--- config.mk ---
export PLATFORM = asap7
export DESIGN_NAME = parity_serializer
export DESIGN_NICKNAME = d
export VERILOG_FILES = /design/src/rtl/parity_pkg.sv /design/src/rtl/sat_counter.sv /design/src/rtl/parity_serializer.sv
export SDC_FILE = /design/constraint.sdc
export NUM_CORES = 1
export LEC_CHECK = 0
export BUFFER_PORTS_ARGS = -buffer_cell BUFx2_ASAP7_75t_R
export CAP_MARGIN = 20
export CORE_MARGIN = 1
export CORE_UTILIZATION = 49
export CORNER = TC
export DETAILED_ROUTE_END_ITERATION = 10
export GPL_TIMING_DRIVEN = 0
export PLACE_DENSITY = 0.69
export RECOVER_POWER = 25
export SYNTH_ARGS = -nofsm -noshare
export SYNTH_HDL_FRONTEND = slang
export SYNTH_SLANG_ARGS = --single-unit
--- constraint.sdc ---
# times in ps, capacitances in fF
create_clock -name clk -period 313 [get_ports clk]
set_input_delay 93.9 -clock clk [delete_from_list [all_inputs] [get_ports clk]]
set_output_delay 93.9 -clock clk [all_outputs]
set_load 2 [all_outputs]
--- src/rtl/parity_pkg.sv ---
// Shared types and default sizes for the parity serializer datapath.
package parity_pkg;

  typedef enum logic [1:0] {
    IDLE  = 2'd0,
    SHIFT = 2'd1,
    DONE  = 2'd2
  } state_t;

  localparam int DEF_WIDTH     = 4;
  localparam int DEF_CNT_WIDTH = 8;

endpackage

--- src/rtl/sat_counter.sv ---
// Saturating up-counter with synchronous clear; clear wins over increment.
module sat_counter
  import parity_pkg::*;
#(
  parameter int CNT_WIDTH = DEF_CNT_WIDTH
) (
  input  logic                 clk,
  input  logic                 rst_n,
  input  logic                 inc,
  input  logic                 clr,
  output logic [CNT_WIDTH-1:0] count
);

  localparam logic [CNT_WIDTH-1:0] CNT_MAX = '1;
  localparam logic [CNT_WIDTH-1:0] CNT_ONE = CNT_WIDTH'(1);

  // NOTE: sequential state uses non-blocking assignments so every register
  // samples its inputs as they were before the edge, independent of order.
  always_ff @(posedge clk or negedge rst_n) begin
    if (!rst_n) begin
      count <= '0;
    end else if (clr) begin
      count <= '0;
    end else if (inc && (count != CNT_MAX)) begin
      count <= count + CNT_ONE;
    end
  end

endmodule

--- src/rtl/parity_serializer.sv ---
// Captures a word, shifts it out LSB-first, reports its XOR parity and
// keeps a saturating count of odd-parity words.
module parity_serializer
  import parity_pkg::*;
#(
  parameter int WIDTH     = DEF_WIDTH,
  parameter int CNT_WIDTH = DEF_CNT_WIDTH
) (
  input  logic                 clk,
  input  logic                 rst_n,
  input  logic [WIDTH-1:0]     data_in,
  input  logic                 load,
  input  logic                 clear_count,
  output logic                 busy,
  output logic                 serial_out,
  output logic                 serial_valid,
  output logic                 parity_out,
  output logic                 done,
  output logic [CNT_WIDTH-1:0] odd_count
);

  localparam int                BIT_CW   = $clog2(WIDTH + 1);
  localparam logic [BIT_CW-1:0] LAST_BIT = BIT_CW'(WIDTH - 1);
  localparam logic [BIT_CW-1:0] BIT_ONE  = BIT_CW'(1);

  state_t              state;
  logic [WIDTH-1:0]    shreg;
  logic [BIT_CW-1:0]   bit_cnt;
  logic                par_acc;
  logic                count_inc;

  always_ff @(posedge clk or negedge rst_n) begin
    if (!rst_n) begin
      state      <= IDLE;
      shreg      <= '0;
      bit_cnt    <= '0;
      par_acc    <= 1'b0;
      parity_out <= 1'b0;
    end else begin
      case (state)
        IDLE: begin
          if (load) begin
            shreg   <= data_in;
            bit_cnt <= '0;
            par_acc <= 1'b0;
            state   <= SHIFT;
          end
        end
        SHIFT: begin
          par_acc <= par_acc ^ shreg[0];
          shreg   <= shreg >> 1;
          bit_cnt <= bit_cnt + BIT_ONE;
          // The final bit folds straight into parity_out so it is valid in DONE.
          if (bit_cnt == LAST_BIT) begin
            state      <= DONE;
            parity_out <= par_acc ^ shreg[0];
          end
        end
        DONE: begin
          state <= IDLE;
        end
        default: begin
          state <= IDLE;
        end
      endcase
    end
  end

  // NOTE: every output of this always_comb gets a default first, so no path
  // leaves a signal unassigned and no latch is inferred.
  always_comb begin
    busy         = 1'b0;
    serial_out   = 1'b0;
    serial_valid = 1'b0;
    done         = 1'b0;
    case (state)
      SHIFT: begin
        busy         = 1'b1;
        serial_valid = 1'b1;
        serial_out   = shreg[0];
      end
      DONE: begin
        busy = 1'b1;
        done = 1'b1;
      end
      default: ;
    endcase
  end

  // The count advances on the edge leaving DONE, using the parity just latched.
  assign count_inc = (state == DONE) && parity_out;

  sat_counter #(
    .CNT_WIDTH (CNT_WIDTH)
  ) u_odd_counter (
    .clk   (clk),
    .rst_n (rst_n),
    .inc   (count_inc),
    .clr   (clear_count),
    .count (odd_count)
  );

endmodule
==> results of run 1 <==
-- registers in the layout, indices dropped and copies added (netlist names) --
name                 flops
bit_cnt                  3
par_acc                  1
parity_out               1
shreg                    4
state                    2
u_odd_counter.count      8
-- placed cells by master (no fill, tap or decap), types with 3 or more instances in the layout --
cell type / instances
OR4x1: 5
BUFx3: 7
BUFx6f: 3
OR3x1: 8
NOR2x1: 6
AO21x1: 5
TIEHIx1: 19
OA211x2: 6
OA21x2: 7
INVx1: 18
OAI21x1: 5
AND3x1: 7
DFFASRHQNx1: 19
NAND2x1: 3
BUFx2: 23
OR5x1: 3
AOI21x1: 4
-- cell families after synthesis --
logic type | share of synthesized area, %
xor gates and xnor gates | 1.05
AOI/OAI and AO/OA | 20.6
DFF | 47.1
other | 0.286
and+or+nand+nor | 23.7
buffers and inverters | 7.25
-- stage by stage --
step	std cells	TNS, ps	total power, mW
2_1_floorplan	130	0	0.220
3_5_place_dp	190	0	0.245
3_3_place_gp	190	0	0.244
5_1_grt	201	-3.84	0.320
6_report	201	0	0.309
4_1_cts	199	0	0.298
-- per-layer routing --
| layer | vias up | part of all wire, % | GRT usage (%) |
|---|---|---|---|
| M7 | - | 0 | 0 |
| M6 | 0 | 0 | 0 |
| M5 | 0 | 2.4 | 1.89 |
| M4 | 10 | 8.1 | 1.92 |
| M3 | 45 | 54 | 14.5 |
| M2 | 655 | 35 | 12.8 |
| M1 | 464 | - | - |
-- area by class of cell --
| type | count | area, um2 | share of cell area (%) |
|---|---|---|---|
| Sequential cell | 19 | 7.20 | 36.0 |
| Multi-Input combinational cell | 69 | 6.98 | 34.9 |
| Timing Repair Buffer | 27 | 2.14 | 10.7 |
| Tap cell | 40 | 1.17 | 5.83 |
| Inverter | 21 | 1.09 | 5.47 |
| Tie cell | 19 | 0.831 | 4.15 |
| Clock buffer | 4 | 0.292 | 1.46 |
| Buffer | 2 | 0.292 | 1.46 |
-- power by group through the flow --
stage               Sequential [mW]  Clock (mW)  Combinational, mW
floorplan                     0.104           0              0.116
global placement              0.106           0              0.138
detailed placement            0.106           0              0.139
CTS                           0.104      0.0357              0.158
global route                  0.106      0.0376              0.177
finish                        0.104      0.0349              0.169
-- critical path, cell delays in order (launching register included) --
cell and delay (ps):
DFFASRHQNx1 71, BUFx6f 28, NAND2x2 14, BUFx3 21, NOR2x1 10, BUFx3 23
-- final timing paths --
kind / from / end / slack, ps / cells after the start
max in group asynchronous: rst_n / u_odd_counter.count[7]$_DFFE_PN0P_ / 235 / 1
min: rst_n / u_odd_counter.count[1]$_DFFE_PN0P_ / 51 / 1
min reg2reg: shreg[2]$_DFFE_PN0P_ / shreg[2]$_DFFE_PN0P_ / 56 / 1
max reg2reg: u_odd_counter.count[1]$_DFFE_PN0P_ / u_odd_counter.count[7]$_DFFE_PN0P_ / 55 / 4
min in group clk: clear_count / u_odd_counter.count[7]$_DFFE_PN0P_ / 52 / 2
max: state[1]$_DFFE_PN0P_ / serial_out / 5 / 5
-- timing repair --
item,in CTS,in global routing
pin swaps,1,1
endpoints found under the setup margin,4,2
setup buffers,5,2
resized for setup,10,6
==> impl_metrics.toml, run 1 <==
[cells_and_area]
n_antenna_cell = 0
nets = 170
synthToLayoutAreaGrowth_pct = 30.9
fin_area_um2 = 20.0
drive_above_1_share_pct = 35.4
fillCellCount = 176
finish.utilization_pct = 67.3

[logic_synthesis]
yosys.area.top_type = "DFFASRHQNx1"
syn_area_per_cell_um2 = 0.136
yosys-top-cells-area = "DFFASRHQNx1, INVx1, OA21x2"
yosys.area.top_type_share_pct = 47.1
synthTopCellsByCount = "DFFASRHQNx1, INVx1, OR3x1, AND3x1, OA21x2"
synth_async_sr_flop_share_pct = 100
synth.distinct_cells = 24
synth.ff_latch_count = 19
netlist_instances = 112
yosys_warnings = 1
seq_area_frac_synth_pct = 47.1
synth-main-ff-cell = "DFFASRHQNx1"
syn-cell-area_um2 = 15.3

[place]
gp_congestion = 0.471
dp_worst_setup_slack_ps = 13.5
hpwl_um = 216
placed_cell_area_um2 = 18.7
io_buffers = 20

[routing]
ant_nets = 0
via_count = 1174
drcViolationCount = 0
wire_per_inst_um = 1.48
route.m3.wl_um = 159
vias_per_cell = 5.84
drt_first_pass_iters = 2
wl_m2_um = 105
routed_wl_um = 297
wl_m4_um = 24
drt_iter0_drc = 12

[cts]
numCtsBuffers = 3
clock_sinks = 19
clk_latency_ps = 45
root_buffer = "BUFx2"
cts_tree = "done"
htreeDepth = 1
postCtsHoldBufs = 0
clockBufferDepth = 2
cts.clk_slew.worst_paths_ps = 34

[floorplanning]
start_util_pct = 51.4
rows = 20
io_pins = 21
fp.dieArea_um2 = 57.5
die_w_um = 7.58
die-height_um = 7.58
coreArea_um2 = 29.7

[power]
pwr-share-clk_pct = 11.3
peakVddDrop_uv = 6150
p_leak_nw = 14.6
p_switching_mw = 0.122
combPwrFrac_pct = 54.9
switching_share_pct = 39.4
powerDensity_nw_per_um2 = 15400
p_int_mw = 0.187
seq_power_share_pct = 33.8

[global_route]
grt_max_degree = 20
grt_pass1_wl_um = 492
first_global_vias = 1128
overflow = 0
grt.total_usage_pct = 6.42

[timing]
fmax_mhz = 3240
worst_pin_slew_ps = 88.2
hold_slack_ps = 51.5
timing.final.ws_setup_ps = 4.81
finalSetupViolCount = 0
fin_crit_sh_pct = 98.5
fin_skew_ps = 4.24
hold_viol_final = 0
max_slew_margin_pct = 72.4
drv_slew = 0
final.min_clock_period_ps = 308

[setup_path]
worst_setup_path_end_kind = "primary output"
crit_required_ps = 219
worstSetupPathType = "register to primary output"
crit_arrival_ps = 214
cp-start-kind = "register"
cp_max_fo = 4

[job]
drv_cap = 0

[min_path]
hold_path.class = "input port to asynchronous set/reset pin"

[run_status]
status = "complete, no violations"
Note: power is estimated with default switching activity, not from simulation.
==> inputs of run 2 (changes only) <==
--- a/constraint.sdc
+++ b/constraint.sdc
@@ -4,2 +4,2 @@
 set_output_delay 93.9 -clock clk [all_outputs]
-set_load 2 [all_outputs]
+set_load 5 [all_outputs]
==> impl_metrics.toml, run 2 (synthesized netlist as in run 1, its figures left out) <==
[cells_and_area]
top_regs = "u_odd_counter.count: 8 flops, shreg: 4 flops, bit_cnt: 3 flops"
regMostFlops = "u_odd_counter.count"
final-seq-area_um2 = 7.20
drive_above_1_share_pct = 35.4
finish.utilization_pct = 67.5
nets = 170
fin_area_um2 = 20.1
multi_input_area_um2 = 6.98
finalNonFillerCells = 201
n_antenna_cell = 0
final_common_cell = "BUFx2"
fillCellCount = 175
final_cell_mix = "BUFx2, DFFASRHQNx1, TIEHIx1"
largest_register_ffs = 8
synthToLayoutAreaGrowth_pct = 31.5

[setup_path]
timing.rr.start = "u_odd_counter.count[1]$_DFFE_PN0P_"
cpMostUsedCell = "BUFx3"
cp-startpoint = "state[0]$_DFFE_PN0P_"
crit_arrival_ps = 217
worst_setup_path_end_kind = "primary output"
worstSetupPathType = "register to primary output"
cp_slowest_cell = "DFFASRHQNx1"
cp_max_fo = 9
cp-start-kind = "register"
crit_required_ps = 219
cp_cell_sequence = "BUFx6f, INVx6, NAND2x2, BUFx3, NOR2x1, BUFx3"
critPathMaxStageDelay_ps = 64

[routing]
vias_per_cell = 5.77
ant_nets = 0
drt_iter0_drc = 12
drcViolationCount = 0
wire_per_inst_um = 1.45
routed_wl_um = 291
via_count = 1159
drt_first_pass_iters = 2

[cts]
root_buffer = "BUFx2"
cts.clk_slew.worst_paths_ps = 32
numCtsBuffers = 3
clockBufferDepth = 2
cts_tree = "done"
clock_sinks = 19
postCtsHoldBufs = 0
htreeDepth = 1
clk_latency_ps = 45

[timing]
final.min_clock_period_ps = 310
timing.final.ws_setup_ps = 2.51
fin_crit_sh_pct = 99.2
hold_slack_ps = 51.9
finalSetupViolCount = 0
worst_pin_slew_ps = 86.2
fin_skew_ps = 3.65
drv_slew = 0
fmax_mhz = 3220
rsz0062_at_grt = "yes"
max_slew_margin_pct = 73.0
final.setup.tns_ps = 0
hold_viol_final = 0

[floorplanning]
rows = 20
die_w_um = 7.58
io_pins = 21
start_util_pct = 51.4
fp.dieArea_um2 = 57.5
die-height_um = 7.58
coreArea_um2 = 29.7

[place]
io_buffers = 20
hpwl_um = 216
dp.cells = 190
gp_congestion = 0.471
dp_worst_setup_slack_ps = 7.74
placed_cell_area_um2 = 18.7

[global_route]
grt.total_usage_pct = 6.44
overflow = 0
grt_max_degree = 20
first_global_vias = 1127
grt_pass1_wl_um = 494

[job]
drv_cap = 0

[power]
powerDensity_nw_per_um2 = 16200
total_power_mw = 0.326
peakVddDrop_uv = 6220
p_leak_nw = 14.8

[min_path]
hold_start = "clear_count"
hold_path.class = "input port to register"

[run_status]
status = "complete, no violations"
==> run 2: critical path, delay by kind of cell, from the launching register on <==
kind,cells,cell delay (ps)
buffers and inverters,4,81
flip-flops,1,64
AND/OR/NAND/NOR,2,25
==> run 2: layout make-up <==
type | count | share of cell area [%]
Inverter | 21 | 5.44
Timing Repair Buffer | 27 | 11.1
Multi-Input combinational cell | 69 | 34.8
Buffer | 2 | 1.45
Tap cell | 40 | 5.81
Clock buffer | 4 | 1.45
Tie cell | 19 | 4.14
Sequential cell | 19 | 35.8
==> run 2: path summary, 6_finish.rpt <==
| kind | end | slack (ps) | depth (start not counted) |
|---|---|---|---|
| setup / recovery | serial_out | 3 | 6 |
| hold / removal | u_odd_counter.count[7]$_DFFE_PN0P_ | 52 | 2 |
| setup reg to reg | u_odd_counter.count[7]$_DFFE_PN0P_ | 56 | 4 |
| hold reg to reg | shreg[2]$_DFFE_PN0P_ | 56 | 1 |
| max in group asynchronous | shreg[2]$_DFFE_PN0P_ | 235 | 1 |
| min in group asynchronous | u_odd_counter.count[2]$_DFFE_PN0P_ | 53 | 1 |
==> run 2: where the power goes <==
| group | leakage, nW | total (mW) | internal (mW) | switching (mW) |
|---|---|---|---|---|
| clock | 0.273 | 0.0346 | 0.0131 | 0.0215 |
| combinational | 11.5 | 0.187 | 0.0958 | 0.0908 |
| sequential | 3.00 | 0.104 | 0.0837 | 0.0207 |
| total | 14.8 | 0.326 | 0.193 | 0.133 |
==> run 2: timing repair <==
action,CTS,global route
gates resized for setup,15,5
pin swaps,1,1
setup buffers,5,2
setup endpoints to repair,4,2
==> run 2: metal layers <==
| metal | global-route usage [%] | wire [um] |
|---|---|---|
| M2 | 12.8 | 102 |
| M3 | 14.5 | 157 |
| M4 | 1.92 | 22 |
| M5 | 1.97 | 8 |
| M6 | 0 | 0 |
| M7 | 0 | 0 |
==> inputs of run 3 (changes only) <==
Settings changed: ABC_AREA set to 1, PLACE_DENSITY 0.69 to 0.68.
==> impl_metrics.toml, run 3 <==
[timing]
timing.final.ws_setup_ps = 7.60
rsz0062_at_grt = "no"
hold_slack_ps = 50.8
fmax_mhz = 3270
finalSetupViolCount = 0
max_slew_margin_pct = 66.9
worst_pin_slew_ps = 106
fin_skew_ps = 3.85
drv_slew = 0
final.min_clock_period_ps = 305
final.setup.tns_ps = 0
hold_viol_final = 0
fin_crit_sh_pct = 97.6

[floorplanning]
die_w_um = 7.90
die-height_um = 7.90
rows = 21
start_util_pct = 51.6
fp.dieArea_um2 = 62.4
io_pins = 21
coreArea_um2 = 33.1

[logic_synthesis]
netlist_instances = 125
yosysMostFrequentCell = "INVx1"
yosys-top-cells-area = "DFFASRHQNx1, NOR2x1, OAI21x1"
seq_area_frac_synth_pct = 42.2
synthTopCellsByCount = "INVx1, DFFASRHQNx1, NOR2x1, OAI21x1, NAND2x1"
syn_area_per_cell_um2 = 0.136
synth.distinct_cells = 23
synth_async_sr_flop_share_pct = 100
synth-main-ff-cell = "DFFASRHQNx1"
yosys_warnings = 1
synth.ff_latch_count = 19
yosys.area.top_type_share_pct = 42.2
yosys.area.top_type = "DFFASRHQNx1"
syn-cell-area_um2 = 17.1

[setup_path]
cp-start-kind = "register"
cp_slowest_cell = "DFFASRHQNx1"
cp_cell_sequence = "INVx2, NOR2x1, OR2x2, BUFx3"
cp_max_fo = 4
crit_arrival_ps = 212
crit_required_ps = 219
worst_setup_path_end_kind = "primary output"
worstSetupPathType = "register to primary output"
critPathMaxStageDelay_ps = 81

[place]
gp_congestion = 0.490
dp_worst_setup_slack_ps = 4.04
io_buffers = 19
hpwl_um = 223
dp.cells = 204

[routing]
routed_wl_um = 291
vias_per_cell = 5.48
via_count = 1173
wire_per_inst_um = 1.36
drt_first_pass_iters = 3
ant_nets = 0
drcViolationCount = 0
drt_iter0_drc = 7

[cells_and_area]
final-seq-area_um2 = 7.20
n_antenna_cell = 0
largest_register_ffs = 8
multi_input_area_um2 = 8.56
fillCellCount = 211
drive_above_1_share_pct = 29.1
top_regs = "u_odd_counter.count: 8 flops, shreg: 4 flops, bit_cnt: 3 flops"
final_cell_mix = "BUFx2, INVx1, DFFASRHQNx1, TIEHIx1, NOR2x1"
finalNonFillerCells = 214
nets = 181
final_common_cell = "BUFx2"
synthToLayoutAreaGrowth_pct = 25.0
finish.utilization_pct = 64.5
regMostFlops = "u_odd_counter.count"

[cts]
clock_sinks = 19
numCtsBuffers = 3
root_buffer = "BUFx2"
htreeDepth = 1
clockBufferDepth = 2
clk_latency_ps = 46
cts.clk_slew.worst_paths_ps = 33
cts_tree = "done"

[global_route]
first_global_vias = 1228
overflow = 0
grt_max_degree = 20
grt_pass1_wl_um = 505
grt.total_usage_pct = 6.44

[run_status]
status = "complete, no violations"

[power]
p_switching_mw = 0.123
pwr-share-clk_pct = 12.2
combPwrFrac_pct = 53.0
powerDensity_nw_per_um2 = 13600
p_int_mw = 0.168
p_leak_nw = 14.7
switching_share_pct = 42.1
peakVddDrop_uv = 7520
seq_power_share_pct = 34.8

[job]
drv_cap = 0

[min_path]
hold_path.class = "input port to asynchronous set/reset pin"
## run 3: path summary, 6_finish.rpt
| path | from | endpoint | slack (ps) | depth (start not counted) |
|---|---|---|---|---|
| setup / recovery | state[0]$_DFFE_PN0P_ | busy | 8 | 4 |
| hold / removal | rst_n | u_odd_counter.count[5]$_DFFE_PN0P_ | 51 | 1 |
| setup reg to reg | state[0]$_DFFE_PN0P_ | u_odd_counter.count[1]$_DFFE_PN0P_ | 30 | 8 |
| hold reg to reg | shreg[2]$_DFFE_PN0P_ | shreg[2]$_DFFE_PN0P_ | 57 | 1 |
| max in group asynchronous | rst_n | bit_cnt[1]$_DFFE_PN0P_ | 239 | 1 |
| min in group clk | shreg[2]$_DFFE_PN0P_ | shreg[2]$_DFFE_PN0P_ | 57 | 1 |
## run 3: layout make-up
type / instances / share of cell area [%]
multi-input cells: 79 / 40.1
flip-flops and latches: 19 / 33.8
repair buffers: 26 / 9.50
well taps: 42 / 5.74
inverters: 23 / 4.92
tie cells: 19 / 3.90
clock buffers: 4 / 1.37
plain buffers: 2 / 0.684
## run 3: cell families (layout without fill, tap and decap cells)
| family | Yosys count | after routing | synth area share [%] |
|---|---|---|---|
| DFF | 19 | 19 | 42.2 |
| and+or+nand+nor | 48 | 48 | 28.5 |
| AOI/OAI and AO/OA | 27 | 27 | 17.9 |
| buffers and inverters | 26 | 55 | 7.35 |
| xor gates and xnor gates | 4 | 4 | 3.76 |
| other | 1 | 19 | 0.256 |
## run 3: metal layers
metal / GRT usage [%] / wire length, um / share of wire (%) / up-vias
M1: - / - / - / 468
M2: 12.5 / 102 / 35 / 645
M3: 14.1 / 155 / 53 / 43
M4: 2.27 / 19 / 6.5 / 17
M5: 2.57 / 14 / 4.8 / 0
M6: 0 / 0 / 0 / 0
M7: 0 / 0 / 0 / -
## run 3: power groups by stage
stage	Sequential [mW]	Combinational [mW]	Clock, mW
final	0.101	0.154	0.0355
after global routing	0.102	0.161	0.0381
after CTS	0.101	0.160	0.0361
after detailed placement	0.105	0.138	0
after global placement	0.104	0.137	0
after floorplan	0.102	0.116	0
## run 3: repair_timing
action	in CTS	in global routing
setup buffers	7	0
cloned	0	0
pin swaps	2	1
gates resized for setup	4	1
setup endpoints to repair	4	2
hold endpoints to repair	0	0
hold buffers	0	0
## run 3: metrics by stage
step	area, um2	power (mW)
after floorplan	17.8	0.219
after global placement	20.5	0.242
after detailed placement	20.5	0.243
after CTS	21.5	0.298
after global routing	21.3	0.301
final	21.3	0.291
## run 3: critical path: cells and delay by family, from the launching register on
kind / cells / cell delay, ps
buf+inv: 2 / 44
simple gates: 2 / 39
flops: 1 / 81
